[src/rtl/alu_share_pkg.sv]
// Shared types and decode helpers for the two-requester ALU sharing block.
// Latency: n/a (package only).
// Backpressure: n/a (package only).
package alu_share_pkg;

    typedef enum logic [1:0] {
        ST_IDLE = 2'd0,
        ST_EXEC = 2'd1,
        ST_RESP = 2'd2
    } state_t;

    // Primary opcodes understood by the ALU
    localparam logic [5:0] OP_RTYPE = 6'h00;
    localparam logic [5:0] OP_BEQ   = 6'h04;
    localparam logic [5:0] OP_BNE   = 6'h05;
    localparam logic [5:0] OP_ADDI  = 6'h08;
    localparam logic [5:0] OP_ADDIU = 6'h09;
    localparam logic [5:0] OP_SLTI  = 6'h0A;
    localparam logic [5:0] OP_SLTIU = 6'h0B;
    localparam logic [5:0] OP_H12   = 6'h12;  // ALU-specific immediate op
    localparam logic [5:0] OP_H13   = 6'h13;  // ALU-specific immediate op
    localparam logic [5:0] OP_H15   = 6'h15;  // ALU-specific immediate op
    localparam logic [5:0] OP_LW    = 6'h23;
    localparam logic [5:0] OP_LBU   = 6'h24;
    localparam logic [5:0] OP_LHU   = 6'h25;
    localparam logic [5:0] OP_SB    = 6'h28;
    localparam logic [5:0] OP_SH    = 6'h29;
    localparam logic [5:0] OP_SW    = 6'h2B;
    localparam logic [5:0] OP_LL    = 6'h30;

    // R-type funct codes understood by the ALU
    localparam logic [5:0] FN_SLL  = 6'h00;
    localparam logic [5:0] FN_SRL  = 6'h02;
    localparam logic [5:0] FN_SRA  = 6'h03;
    localparam logic [5:0] FN_ADD  = 6'h20;
    localparam logic [5:0] FN_ADDU = 6'h21;
    localparam logic [5:0] FN_SUB  = 6'h22;
    localparam logic [5:0] FN_SUBU = 6'h23;
    localparam logic [5:0] FN_AND  = 6'h24;
    localparam logic [5:0] FN_OR   = 6'h25;
    localparam logic [5:0] FN_NOR  = 6'h27;
    localparam logic [5:0] FN_SLT  = 6'h2A;
    localparam logic [5:0] FN_SLTU = 6'h2B;

    function automatic logic alu_op_legal(input logic [5:0] opcode, input logic [5:0] funct);
        logic legal;
        legal = 1'b0;
        if (opcode == OP_RTYPE) begin
            case (funct)
                FN_SLL, FN_SRL, FN_SRA, FN_ADD, FN_ADDU, FN_SUB, FN_SUBU,
                FN_AND, FN_OR, FN_NOR, FN_SLT, FN_SLTU: legal = 1'b1;
                default:                                legal = 1'b0;
            endcase
        end else begin
            case (opcode)
                OP_BEQ, OP_BNE, OP_ADDI, OP_ADDIU, OP_SLTI, OP_SLTIU,
                OP_H12, OP_H13, OP_H15, OP_LW, OP_LBU, OP_LHU,
                OP_SB, OP_SH, OP_SW, OP_LL:            legal = 1'b1;
                default:                               legal = 1'b0;
            endcase
        end
        return legal;
    endfunction

    function automatic logic alu_op_is_branch(input logic [5:0] opcode);
        return (opcode == OP_BEQ) || (opcode == OP_BNE);
    endfunction

endpackage

[src/rtl/alu_share_rr_arbiter2.sv]
// Two-way round-robin grant: a lone valid wins, on contention the one not granted last wins.
// Latency: purely combinational.
// Backpressure: none; the caller decides when the grant is consumed.
module rr_arbiter2 (
    input  logic valid0,
    input  logic valid1,
    input  logic last_grant,
    output logic grant_vld,
    output logic grant_id
);

    // Pick the winner from the two valids and the previous grant
    always_comb begin
        grant_vld = valid0 | valid1;
        if (valid0 && valid1) begin
            grant_id = ~last_grant;
        end else begin
            grant_id = valid1;
        end
    end

endmodule

[src/rtl/alu_share_arbiter.sv]
// Shares one external ALU between two requesters; registered operands, result captured a cycle later.
// Latency: accept at edge N, rsp_valid from edge N+1; at least 3 cycles per operation.
// Backpressure: one operation in flight; no request is accepted until the response is taken.
module alu_share_arbiter
    import alu_share_pkg::*;
#(
    parameter int TAG_W = 4
) (
    input  logic             clk,
    input  logic             reset,
    input  logic             req0_valid,
    output logic             req0_ready,
    input  logic [31:0]      req0_instr,
    input  logic [31:0]      req0_rs,
    input  logic [31:0]      req0_rt,
    input  logic [TAG_W-1:0] req0_tag,
    input  logic             req1_valid,
    output logic             req1_ready,
    input  logic [31:0]      req1_instr,
    input  logic [31:0]      req1_rs,
    input  logic [31:0]      req1_rt,
    input  logic [TAG_W-1:0] req1_tag,
    output logic             rsp_valid,
    input  logic             rsp_ready,
    output logic             rsp_id,
    output logic [TAG_W-1:0] rsp_tag,
    output logic [31:0]      rsp_result,
    output logic             rsp_branch,
    output logic             rsp_illegal,
    output logic [5:0]       alu_opcode,
    output logic [5:0]       alu_funct,
    output logic [4:0]       alu_shamt,
    output logic [15:0]      alu_immediate,
    output logic [31:0]      alu_rs,
    output logic [31:0]      alu_rt,
    input  logic [31:0]      alu_result,
    input  logic             alu_sig_branch,
    output logic             busy
);

    state_t           state;
    state_t           state_nxt;
    logic             grant_vld;
    logic             grant_id;
    logic             last_grant;
    logic             accept;
    logic             illegal_q;
    logic [31:0]      win_instr;
    logic [31:0]      win_rs;
    logic [31:0]      win_rt;
    logic [TAG_W-1:0] win_tag;
    logic             unused_instr_bits;

    // Register-number fields are resolved by the issue logic; the ALU never sees them
    assign unused_instr_bits = ^{req0_instr[25:16], req1_instr[25:16]};

    rr_arbiter2 u_arb (
        .valid0     (req0_valid),
        .valid1     (req1_valid),
        .last_grant (last_grant),
        .grant_vld  (grant_vld),
        .grant_id   (grant_id)
    );

    // Route the granted requester's operands toward the ALU operand registers
    always_comb begin
        win_instr = req0_instr;
        win_rs    = req0_rs;
        win_rt    = req0_rt;
        win_tag   = req0_tag;
        if (grant_id) begin
            win_instr = req1_instr;
            win_rs    = req1_rs;
            win_rt    = req1_rt;
            win_tag   = req1_tag;
        end
    end

    // Next state and handshake: only IDLE grants, only to the arbiter's winner
    always_comb begin
        state_nxt  = state;
        accept     = 1'b0;
        req0_ready = 1'b0;
        req1_ready = 1'b0;
        case (state)
            ST_IDLE: begin
                if (grant_vld) begin
                    accept     = 1'b1;
                    req0_ready = ~grant_id;
                    req1_ready = grant_id;
                    state_nxt  = ST_EXEC;
                end
            end
            ST_EXEC: state_nxt = ST_RESP;
            ST_RESP: begin
                if (rsp_valid && rsp_ready) begin
                    state_nxt = ST_IDLE;
                end
            end
            default: state_nxt = ST_IDLE;
        endcase
    end

    assign busy = (state != ST_IDLE);

    // State register; reset drops any in-flight operation on the floor
    always_ff @(posedge clk) begin
        if (reset) begin
            state <= ST_IDLE;
        end else begin
            state <= state_nxt;
        end
    end

    // Capture the winner's operands, tag and decode; they hold until the next acceptance
    always_ff @(posedge clk) begin
        if (reset) begin
            alu_opcode    <= '0;
            alu_funct     <= '0;
            alu_shamt     <= '0;
            alu_immediate <= '0;
            alu_rs        <= '0;
            alu_rt        <= '0;
            rsp_id        <= 1'b0;
            rsp_tag       <= '0;
            last_grant    <= 1'b1;
            illegal_q     <= 1'b0;
        end else if (accept) begin
            alu_opcode    <= win_instr[31:26];
            alu_funct     <= win_instr[5:0];
            alu_shamt     <= win_instr[10:6];
            alu_immediate <= win_instr[15:0];
            alu_rs        <= win_rs;
            alu_rt        <= win_rt;
            rsp_id        <= grant_id;
            rsp_tag       <= win_tag;
            last_grant    <= grant_id;
            illegal_q     <= ~alu_op_legal(win_instr[31:26], win_instr[5:0]);
        end
    end

    // Sample the ALU at the end of EXEC; the stale branch flag is masked for non-branches
    always_ff @(posedge clk) begin
        if (reset) begin
            rsp_valid   <= 1'b0;
            rsp_result  <= '0;
            rsp_branch  <= 1'b0;
            rsp_illegal <= 1'b0;
        end else if (state == ST_EXEC) begin
            rsp_valid   <= 1'b1;
            rsp_illegal <= illegal_q;
            rsp_result  <= illegal_q ? 32'd0 : alu_result;
            rsp_branch  <= ~illegal_q & alu_sig_branch & alu_op_is_branch(alu_opcode);
        end else if ((state == ST_RESP) && rsp_ready) begin
            rsp_valid   <= 1'b0;
        end
    end

endmodule
[config.mk]
export PLATFORM = ihp-sg13g2
export DESIGN_NAME = alu_share_arbiter
export DESIGN_NICKNAME = d
export VERILOG_FILES = /design/src/rtl/alu_share_pkg.sv /design/src/rtl/alu_share_rr_arbiter2.sv /design/src/rtl/alu_share_arbiter.sv
export SDC_FILE = /design/constraint.sdc
export NUM_CORES = 1
export LEC_CHECK = 0
export ABC_AREA = 1
export BUFFER_PORTS_ARGS = -buffer_cell sg13g2_buf_2
export CORE_MARGIN = 35
export CORE_UTILIZATION = 50
export DETAILED_ROUTE_END_ITERATION = 7
export PLACE_DENSITY = 0.88
export REMOVE_ABC_BUFFERS = 1
export SLEW_MARGIN = 5
export SYNTH_ARGS = -nofsm -noshare
export SYNTH_HDL_FRONTEND = slang
export SYNTH_SLANG_ARGS = --single-unit
[constraint.sdc]
create_clock -name clk -period 3 [get_ports clk]
set_clock_uncertainty 0.2 [all_clocks]
set_input_delay 0.9 -clock clk [delete_from_list [all_inputs] [get_ports clk]]
set_output_delay 0.9 -clock clk [all_outputs]
set_load 0.02 [all_outputs]
### Yosys cells after proc, flatten, opt, wreduce, memory -nomap -nowiden

Memory sizes are Yosys's and may differ from the RTL's.
Cells that the tools add are included.

| word-level totals | value |
|---|---|
| ROM bits | 64 |
| output and inout bits | 140 |
| bits in registers | 141 |
| bits of input ports | 238 |
| memories kept | 1 |
| logic and storage cells | 72 |

Memory list:

| memory | depth | bits a word | read ports | clocked after Yosys merged registers in | write ports | line | source |
|---|---|---|---|---|---|---|---|
| (no name shown) | 64 | 1 | 1 | 0 | 0 | alu_share_pkg.sv:55 | `case (opcode)` |

| operators by class | value |
|---|---|
| multiplexer cells | 21 |
| bitwise operators | 7 |
| reductions and logical operators | 11 |
| equality and inequality tests | 17 |

Operator list:

| kind | count |
|---|---|
| 32-bit 2-to-1 mux | 4 |
| 6-bit equality test, second input constant | 9 |
| 1-bit 2-to-1 mux | 13 |
| 6-bit by 2-bit equality test with 1-bit output, second input constant | 2 |
| 6-bit by 3-bit equality test with 1-bit output, second input constant | 2 |
| 6-bit logical NOT | 2 |
| 12-bit OR reduction | 1 |
| 2-bit case mux with 3 select lines | 1 |
| 2-bit 2-to-1 mux | 2 |
| 4-bit 2-to-1 mux | 1 |
| 2-bit inequality test, second input constant | 2 |
| 1-bit NOT | 4 |
| 2-bit nonzero test | 2 |
| 1-bit logical AND | 3 |
| 1-bit bitwise AND | 2 |
| 2-bit by 1-bit equality test with 1-bit output, second input constant | 1 |
| 2-bit equality test, second input constant | 1 |
| 2-bit logical NOT | 1 |
| 2-bit AND reduction | 1 |
| 1-bit logical OR | 1 |
| 1-bit OR | 1 |

### Longest topological paths before layout

Gate-level depths: netlist of the first run.

| depth | value |
|---|---|
| word-level depth | 10 |
| depth in mapped cells | 15 |
| mapped depth without buffers | 13 |

### Modules after synthesis

From an unflattened synthesis of the first run, not the netlist that was laid out.

| second synthesis, totals | value |
|---|---|
| cells, all modules | 636 |
| area total of the unflattened synthesis | 10829.6 um^2 |

By module, submodules not included:

| module | sequential area each (um^2) | area an instance (um^2) | cells each | times used |
|---|---|---|---|---|
| alu_share_arbiter | 6368.5 | 10795.1 | 633 | 1 |
| rr_arbiter2 | 0.0 | 34.5 | 3 | 1 |

### Worst setup path after synthesis of the first run

Ideal clock, no wire load.

| path | value |
|---|---|
| kind | input-to-output |
| from | input req0_valid |
| to | output req1_ready |
| path buffers | 3 |
| data required time | 1.900 ns |
| arrival time | 1.452 ns |
| stages on the path | 6 |
| setup slack | 0.448 ns |
| cell sequence | nand2_2 -> nand2_2 -> buf_8 -> buf_16 -> nor2_1 -> buf_2 |

| between the ends | value |
|---|---|
| cells in the longest elaborated chain, start to end | 4 |
| elaborated cells on any way between the ends | 5 |
| classes of those cells | mux: 3; bitwise: 1; reduce/logical: 1 |

RTL lines:

| item | line | source |
|---|---|---|
| start, declared | alu_share_arbiter.sv:11 | `input logic req0_valid,` |
| 1-bit logical AND | alu_share_rr_arbiter2.sv:15 | `if (valid0 && valid1) begin` |
| 1-bit 2-to-1 mux | alu_share_rr_arbiter2.sv:15 |  |
| 1-bit 2-to-1 mux * | alu_share_arbiter.sv:87 | `if (grant_vld) begin` |
| 1-bit 2-to-1 mux * | alu_share_arbiter.sv:85 | `case (state)` |
| end, declared | alu_share_arbiter.sv:18 | `output logic req1_ready,` |

Every way passes the cells marked *; elsewhere a longest branch is shown, timed or not.

### Worst setup path in the final report of the first run

| path | value |
|---|---|
| from | input req0_valid |
| to | output req0_ready |

| between the ends | value |
|---|---|
| cells in the longest elaborated chain, start to end | 5 |
| elaborated cells on any way between the ends | 6 |
| classes of those cells | mux: 3; bitwise: 2; reduce/logical: 1 |

RTL lines:

| item | line | source |
|---|---|---|
| 1-bit logical AND | alu_share_rr_arbiter2.sv:15 |  |
| 1-bit 2-to-1 mux | alu_share_rr_arbiter2.sv:15 |  |
| 1-bit NOT | alu_share_arbiter.sv:89 | `req0_ready = ~grant_id;` |
| 1-bit 2-to-1 mux * | alu_share_arbiter.sv:87 |  |
| 1-bit 2-to-1 mux * | alu_share_arbiter.sv:85 |  |
| end, declared | alu_share_arbiter.sv:12 | `output logic req0_ready,` |

Marks and branches as above.

==> results of run 1 <==
through the flow:
| stage | std cells | util [%] | instance area [um2] |
|---|---|---|---|
| after CTS | 1243 | 76.8 | 17000 |
| after global routing | 1243 | 76.8 | 17000 |
| after detailed placement | 1192 | 70.0 | 15400 |
| final | 1243 | 76.8 | 17000 |
| after global placement | 1192 | 70.0 | 15400 |
| after floorplan | 748 | - | 11600 |
critical path, delay by kind of cell:
kind                   cells  cell delay, ns
buffers and inverters      3            0.28
AND/OR/NAND/NOR            3            0.26
flip-flops by register name, summed over array words and instances, names as in the netlist, 2 cells and up:
register	cells
alu_funct	5
alu_immediate	7
alu_opcode	6
alu_rs	32
alu_rt	32
alu_shamt	4
rsp_result	32
rsp_tag	4
state	2
cells in the mapped netlist, drive strengths merged:
cell type  count  area [um2]
and2           1        9.07
nor2          50         374
inv           20         112
nand2        115         875
nand3b         3        38.1
a221oi         3        43.5
nor4           1        10.9
nand4          1        10.9
a21oi        142        1300
a22oi         58         629
nand2b         8        83.5
tiehi          1        7.26
nor2b          6        54.4
dfrbpq       130        6370
nor3           1        9.07
buf           68         648
o21ai         68         617
nand3         11        99.8
per-layer routing:
metal	GRT usage, %	vias up	share of wire [%]
Metal2	26.7	3246	50
Metal1	-	3463	-
Metal4	0.579	0	5.3
Metal3	17.3	274	45
Metal5	0	-	0
report_power, final:
part,total (W),switching (W),internal (W)
Combinational,0.000833,0.000526,0.000307
Sequential,0.00265,0.0000697,0.00258
Clock,0.00222,0.000640,0.00158
Total,0.00571,0.00124,0.00447
layout by cell type, fill, tap and decap left out, types with 6 or more instances in the layout:
cell type and count:
o21ai_1 68, buf_16 16, tiehi 130, buf_8 33, nand2_2 11, nand3_1 11
buf_1 87, nand2_1 104, a22oi_1 58, dfrbpq_1 130, inv_1 20, a21oi_1 140
nand2b_1 6, nor2_1 47, nor2b_1 6, buf_2 357
cells by family after synthesis:
kind of cell	Yosys count	share of synthesized area (%)
flops	130	56.4
simple gates	197	13.9
compound gates	271	22.9
buf+inv	88	6.73
other cells	1	0.0643
how the worst max path moves through the flow:
stage | from | end | slack [ns]
floorplan | req0_valid | alu_funct[0] | -2.01
global placement | req1_valid | alu_rs[12] | 0.45
detailed placement | req1_valid | alu_rt[20] | 0.40
CTS | req0_valid | req0_ready | 0.45
global route | req0_valid | req0_ready | 0.41
finish | req0_valid | req0_ready | 0.46
cell type report:
class,instances,area [um2]
repair buffers,444,3870
multi-input cells,468,4150
flip-flops and latches,130,6370
tie cells,130,943
inverters,20,112
clock inverters,2,10.9
fillers,897,5110
clock buffers,49,1500
==> results_dict.tcl, run 1 <==
set metrics [dict create \
    max_cap_violations 0 \
    first_global_vias 6972 \
    violations "max-fanout violations" \
    final.setup.worst_slack_ns 0.461 \
    grt_pass1_wl_um 56900 \
    synth_area_mm2 0.0113 \
    grtUsageTotal_pct 10.9 \
    diodes 0 \
    critPathSlowestCell "nor2_2" \
    num_rows 39 \
    reg2reg_to "alu_rt[20]" \
    p_leak_nw 466 \
    arrival_ns 1.44 \
    r2r_slack_ns 1.18 \
    clkSlewWorstSetupHoldPaths_ns 0.02 \
    slew-limit-headroom_pct 89.0 \
    drive_gt1_share_pct 34.3 \
    via_per_inst 5.62 \
    clock-sinks 130 \
    antenna_left 0 \
    clk_latency_ns 0.37 \
    ios 378 \
    synth_cell_types 26 \
    area_delta_synth_final_pct 50.2 \
    drt_iter0_drc 510 \
    critical-path-max-stage-delay_ns 0.15 \
    tns_ns 0 \
    synth_warnings 1 \
    dp_hpwl_um 33800 \
    metal3_length_um 18500 \
    status "finished, violations left" \
    rsz0062_at_grt "false" \
    tightestPinTransition_ns 0.275 \
    antenna_found_initial 0 \
    wl_metal2_um 20600 \
    die_area_mm2 0.0485 \
    hold_depth 2 \
    drt_wl_total_um 41300 \
    avgSynthCellArea_um2 16.4 \
    drc 0 \
    setup_viol 0 \
    postCtsSetupBuffers 0 \
    tap_cells 0 \
    grt_max_degree 17 \
    wl_per_cell_um 33.2 \
    post-route-period-util_pct 84.6 \
    r2r_cells 9 \
    finalHoldViolations 0 \
    ir_worst_vdd_v 0.00651 \
    cts-root-buf "buf_8" \
    endpoint_kind "primary output" \
    die_h_um 220 \
    start_util_pct 51.1 \
    finalPower_w 0.00571 \
    ys_seq_elements 130 \
    min_from "rsp_id" \
    via_count 6983 \
    cts_tree "built" \
    holdWs_ns 0.104 \
    pwr_density_cell_mw_per_mm2 336 \
    fmaxAchievable_mhz 394 \
    place.gp.congestion 0.629 \
    crit_path_cell_trace "buf_2 > nand2_2 > nand2_2 > inv_2 > nor2_2 > buf_2" \
    cts-buffers-inserted 49 \
    maxSlewViolCount 0 \
    layout.nets 1481 \
    core_region_area_mm2 0.0221 \
    post_cts_resized 0 \
    die-width_um 220 \
    fin_crit_ns 2.54 \
    synthCells 687 \
    cts_max_path_buffers 3 \
    wl_metal4_um 2210 \
    first_pass_iters 4 \
    required_ns 1.90 \
    port-buffer-count 357 \
    drv_fanout 1 \
    startpoint_type "input port" \
    grt-ovfl-total 0 \
    whs_endpoint "rsp_id" \
    hold_path.class "reg -> reg" \
    htree_levels 5 \
    ys_seq_area_share_pct 56.4 \
    place_ws_ns 0.398 \
    postCtsHoldBufs 0 \
    cp_max_fo 6 \
    critical_path_class "in -> out" \
    rr_startpoint "state[1]" \
]
No activity file was read; power rests on OpenSTA's default activity.
==> inputs of run 2 (changes only) <==
--- a/config.mk
+++ b/config.mk
@@ -8,9 +8,9 @@
 export ABC_AREA = 1
 export BUFFER_PORTS_ARGS = -buffer_cell sg13g2_buf_2
 export CORE_MARGIN = 35
-export CORE_UTILIZATION = 50
+export CORE_UTILIZATION = 42
 export DETAILED_ROUTE_END_ITERATION = 7
-export PLACE_DENSITY = 0.88
+export PLACE_DENSITY = 0.78
 export REMOVE_ABC_BUFFERS = 1
 export SLEW_MARGIN = 5
 export SYNTH_ARGS = -nofsm -noshare
==> constraint.sdc (replaced) <==
create_clock -name clk -period 2.3 [get_ports clk]
set_clock_uncertainty 0.2 [all_clocks]
set_input_delay 0.69 -clock clk [delete_from_list [all_inputs] [get_ports clk]]
set_output_delay 0.69 -clock clk [all_outputs]
set_load 0.02 [all_outputs]
==> run 2 against run 1 <==
  * The run still ends with max-fanout violations unresolved
  * Wire length is 2.3% lower
  * Largest cell class unchanged
  * Flip-flop and latch count unchanged
  * Die area rose by 13%
==> results_dict.tcl, run 2 (same netlist as run 1, synthesis figures left out) <==
set metrics [dict create \
    status "finished, violations left" \
    violations "max-fanout violations" \
    drc 0 \
    p_leak_nw 680 \
    drt_iter0_drc 423 \
    place.gp.congestion 0.621 \
    pwr_density_cell_mw_per_mm2 437 \
    cp_max_fo 8 \
    ir_worst_vdd_v 0.00876 \
    drt_wl_total_um 40300 \
    maxUsedRoutingLayer "Metal4" \
    r2r_slack_ns 0.64 \
    core_region_area_mm2 0.0260 \
    first_pass_iters 5 \
    grtUsageTotal_pct 9.41 \
    place_inst 1193 \
    port-buffer-count 357 \
    final_cell_mix "362 x buf_2, 140 x a21oi_1, 130 x dfrbpq_1, 130 x tiehi, 104 x nand2_1" \
    cts-root-buf "buf_8" \
    die-width_um 234 \
    tap_cells 0 \
    wl_per_cell_um 32.4 \
    first_global_vias 6885 \
    clkSlewWorstSetupHoldPaths_ns 0.02 \
    wl_metal4_um 1460 \
    rr_startpoint "state[1]" \
    postCtsHoldBufs 0 \
    metal3_length_um 18100 \
    min_from "rsp_id" \
    finalPower_w 0.00744 \
    via_count 6719 \
    setup_viol 0 \
    critical_path_class "in -> out" \
    layout.nets 1482 \
    antenna_left 0 \
    tightestPinTransition_ns 0.262 \
    clock-sinks 130 \
    fin_crit_ns 2.09 \
    postCtsSetupBuffers 0 \
    post_cts_resized 0 \
    place_ws_ns 0.0759 \
    num_rows 42 \
    drive_gt1_share_pct 35.0 \
    final.setup.worst_slack_ns 0.210 \
    rsz0062_at_grt "false" \
    final_common_cell "buf_2" \
    htree_levels 5 \
    arrival_ns 1.20 \
    dp_hpwl_um 34200 \
    wl_metal2_um 20700 \
    maxSlewViolCount 0 \
    die_area_mm2 0.0547 \
    endpoint_kind "primary output" \
    startpoint_type "input port" \
    post-route-period-util_pct 90.9 \
    tns_ns 0 \
    grt-ovfl-total 0 \
    antenna_found_initial 0 \
    diodes 0 \
    cts_tree "built" \
    max_cap_violations 0 \
    die_h_um 234 \
    ios 378 \
    via_per_inst 5.40 \
    cts_max_path_buffers 3 \
    hold_path.class "reg -> reg" \
    grt_max_degree 17 \
    largest_registers "alu_rs: 32 flops, alu_rt: 32 flops, rsp_result: 32 flops" \
    finalHoldViolations 0 \
    area_delta_synth_final_pct 51.0 \
    drv_fanout 1 \
    slew-limit-headroom_pct 89.5 \
    required_ns 1.41 \
    fmaxAchievable_mhz 478 \
    crit_start "req0_valid" \
    clk_latency_ns 0.37 \
    cts-buffers-inserted 49 \
    grt_pass1_wl_um 55600 \
    start_util_pct 43.5 \
    instances_no_fill 1244 \
]
run 2: changes by cell type in the layout (fill, tap and decap cells not counted):
cell | previous run | this run
buf_1 | 87 | 78
buf_2 | 357 | 362
buf_8 | 33 | 36
buf_4 | 0 | 2
run 2: final timing paths:
path	end	cells after the start
max	req1_ready	5
min	rsp_id	2
max reg2reg	alu_rt[18]	8
min reg2reg	rsp_id	2
run 2: area by class of cell:
cell class                 instances  area [um2]
multi-input combinational        468        4150
timing repair buffer             445        3950
tie                              130         943
inverter                          20         112
clock inverter                     2        10.9
fill                            1332        8940
sequential                       130        6370
clock buffer                      49        1500
run 2: power breakdown:
group	switching [W]	internal, W
registers	0.0000889	0.00337
clock network	0.000830	0.00206
logic	0.000675	0.000417
total	0.00159	0.00585
run 2: layer usage:
layer | up-vias | track usage, %
Metal5 | - | 0
Metal4 | 0 | 0.452
Metal3 | 190 | 15.1
Metal2 | 3057 | 22.8
Metal1 | 3472 | -
run 2: through the flow:
stage          area, um2  hold slack (ns)  utilization, %
6_report           17000            0.103            65.6
5_1_grt            17000            0.134            65.6
4_1_cts            17000            0.107            65.6
3_5_place_dp       15500           0.0994            59.8
3_3_place_gp       15500           0.0921            59.8
2_1_floorplan      11600           0.0957               -
run 2: critical path, stage by stage:
cell	delay (ns)
buf_2	0.06
nand2_2	0.04
nand2_2	0.14
nor2_1	0.11
buf_2	0.15
==> inputs of run 3 (changes only) <==
--- a/config.mk
+++ b/config.mk
@@ -11,7 +11,6 @@
 export CORE_UTILIZATION = 42
 export DETAILED_ROUTE_END_ITERATION = 7
 export PLACE_DENSITY = 0.78
-export REMOVE_ABC_BUFFERS = 1
 export SLEW_MARGIN = 5
 export SYNTH_ARGS = -nofsm -noshare
 export SYNTH_HDL_FRONTEND = slang
==> run 3 against run 2 <==
  * The flow still finishes with violations (max-fanout violations)
  * Die area unchanged
  * Register-to-register slack lost 0.03 ns
  * Hold slack worse by 0.0058 ns
  * Core utilization grew 0.13 points
  * Wire length is 1.6% lower
  * Via count shrank 0.43%
  * Flip-flop and latch count is the same
  * Maximum frequency fell by 1.9%
  * Largest cell class unchanged
  * Largest power group unchanged
==> results_dict.tcl, run 3 (same netlist as run 1, synthesis figures left out) <==
set metrics [dict create \
    status "finished, violations left" \
    violations "max-fanout violations" \
    area_delta_synth_final_pct 51.2 \
    largest_registers "alu_rs: 32 flops, alu_rt: 32 flops, rsp_result: 32 flops" \
    rsz0062_at_grt "false" \
    clk_latency_ns 0.37 \
    tightestPinTransition_ns 0.240 \
    ir_worst_vdd_v 0.0140 \
    hold_depth 2 \
    final_cell_mix "363 x buf_2, 140 x a21oi_1, 130 x dfrbpq_1, 130 x tiehi, 104 x nand2_1" \
    first_global_vias 6813 \
    max_cap_violations 0 \
    p_clk_share_pct 38.9 \
    instances_no_fill 1248 \
    htree_levels 5 \
    postCtsHoldBufs 0 \
    port-buffer-count 357 \
    num_rows 42 \
    setup_viol 0 \
    whs_endpoint "rsp_id" \
    die_h_um 234 \
    arrival_ns 1.24 \
    postCtsSetupBuffers 0 \
    slew-limit-headroom_pct 90.4 \
    antenna_found_initial 0 \
    antenna_left 0 \
    via_per_inst 5.36 \
    r2r_slack_ns 0.61 \
    p_comb_share_pct 14.7 \
    final_common_cell "buf_2" \
    cts-root-buf "buf_8" \
    post_cts_resized 0 \
    p_sw_w 0.00159 \
    crit_start "req0_valid" \
    drc 0 \
    wl_per_cell_um 31.8 \
    ff_latch_area_mm2 0.00637 \
    cts_tree "built" \
    drv_fanout 1 \
    cp_max_fo 5 \
    core_region_area_mm2 0.0260 \
    die_area_mm2 0.0547 \
    grt-ovfl-total 0 \
    critical_path_class "in -> out" \
    hold_path.class "reg -> reg" \
    required_ns 1.41 \
    diodes 0 \
    rr_startpoint "state[1]" \
    multi_input_area_mm2 0.00415 \
    p_leak_nw 686 \
    grt_pass1_wl_um 54800 \
    startpoint_type "input port" \
    dp_hpwl_um 33800 \
    via_count 6690 \
    drt_wl_total_um 39700 \
    r2r_cells 9 \
    place.gp.congestion 0.624 \
    fmaxAchievable_mhz 469 \
    tns_ns 0 \
    seqPwrFrac_pct 46.4 \
    clkSlewWorstSetupHoldPaths_ns 0.02 \
    start_util_pct 43.5 \
    min_from "rsp_id" \
    drive_gt1_share_pct 34.9 \
    ios 378 \
    maxSlewViolCount 0 \
    finalHoldViolations 0 \
    tap_cells 0 \
    pwr_density_cell_mw_per_mm2 436 \
    internal_power_w 0.00585 \
    p_sw_share_pct 21.4 \
    clock-sinks 130 \
    fillers 1304 \
    grt_max_degree 17 \
    layout.nets 1486 \
    fin_crit_ns 2.13 \
    die-width_um 234 \
    place_inst 1197 \
    endpoint_kind "primary output" \
    post-route-period-util_pct 92.7 \
    reg2reg_to "rsp_result[6]" \
    first_pass_iters 4 \
    cts-buffers-inserted 49 \
    drt_iter0_drc 397 \
    cts_max_path_buffers 3 \
    grtUsageTotal_pct 9.27 \
]
## run 3: changes by cell type in the layout (fill, tap and decap cells not counted)
cell | previous run | this run
buf_8 | 36 | 37
buf_1 | 78 | 82
buf_4 | 2 | 0
buf_2 | 362 | 363
## run 3: metrics by stage
step | instance area, um2 | utilization [%] | hold slack (ns) | setup WS [ns] | power (W)
4_1_cts | 17100 | 65.7 | 0.103 | 0.112 | 0.00748
3_3_place_gp | 15600 | 59.9 | 0.0934 | 0.123 | 0.00455
5_1_grt | 17100 | 65.7 | 0.129 | 0.0620 | 0.00771
3_5_place_dp | 15600 | 59.9 | 0.0968 | 0.109 | 0.00457
6_report | 17100 | 65.7 | 0.0974 | 0.168 | 0.00744
2_1_floorplan | 12200 | - | 0.0957 | 0.168 | 0.00405
## run 3: worst max-delay path, stage by stage
cell     delay [ns]
buf_2          0.07
nand2_2        0.04
nand2_2        0.08
nor2_1         0.19
buf_2          0.17
## run 3: worst max-delay path by stage
stage / depth (start not counted) / slack (ns) / endpoint
after floorplan: 6 / 0.17 / req1_ready
after global placement: 5 / 0.12 / req1_ready
after detailed placement: 8 / 0.11 / alu_rt[8]
after CTS: 5 / 0.11 / req1_ready
after global routing: 5 / 0.06 / req1_ready
final: 5 / 0.17 / req1_ready
## run 3: layout make-up
type | instances | area share [%]
Clock buffer | 49 | 8.81
Timing Repair Buffer | 449 | 23.3
Tie cell | 130 | 5.52
Inverter | 20 | 0.659
Multi-Input combinational cell | 468 | 24.3
Sequential cell | 130 | 37.3
Clock inverter | 2 | 0.0637
## run 3: per-layer routing
layer,wire (um),up-vias,GRT usage (%)
Metal1,-,3473,-
Metal4,1040,0,0.0858
Metal2,21000,3064,22.9
Metal3,17700,153,14.9
Metal5,0,-,0
## run 3: power groups by stage
stage	clock network, W	registers [W]	logic (W)
finish	0.00289	0.00346	0.00109
global route	0.00304	0.00347	0.00120
CTS	0.00292	0.00346	0.00110
detailed placement	0	0.00348	0.00109
global placement	0	0.00347	0.00107
floorplan	0	0.00359	0.000456
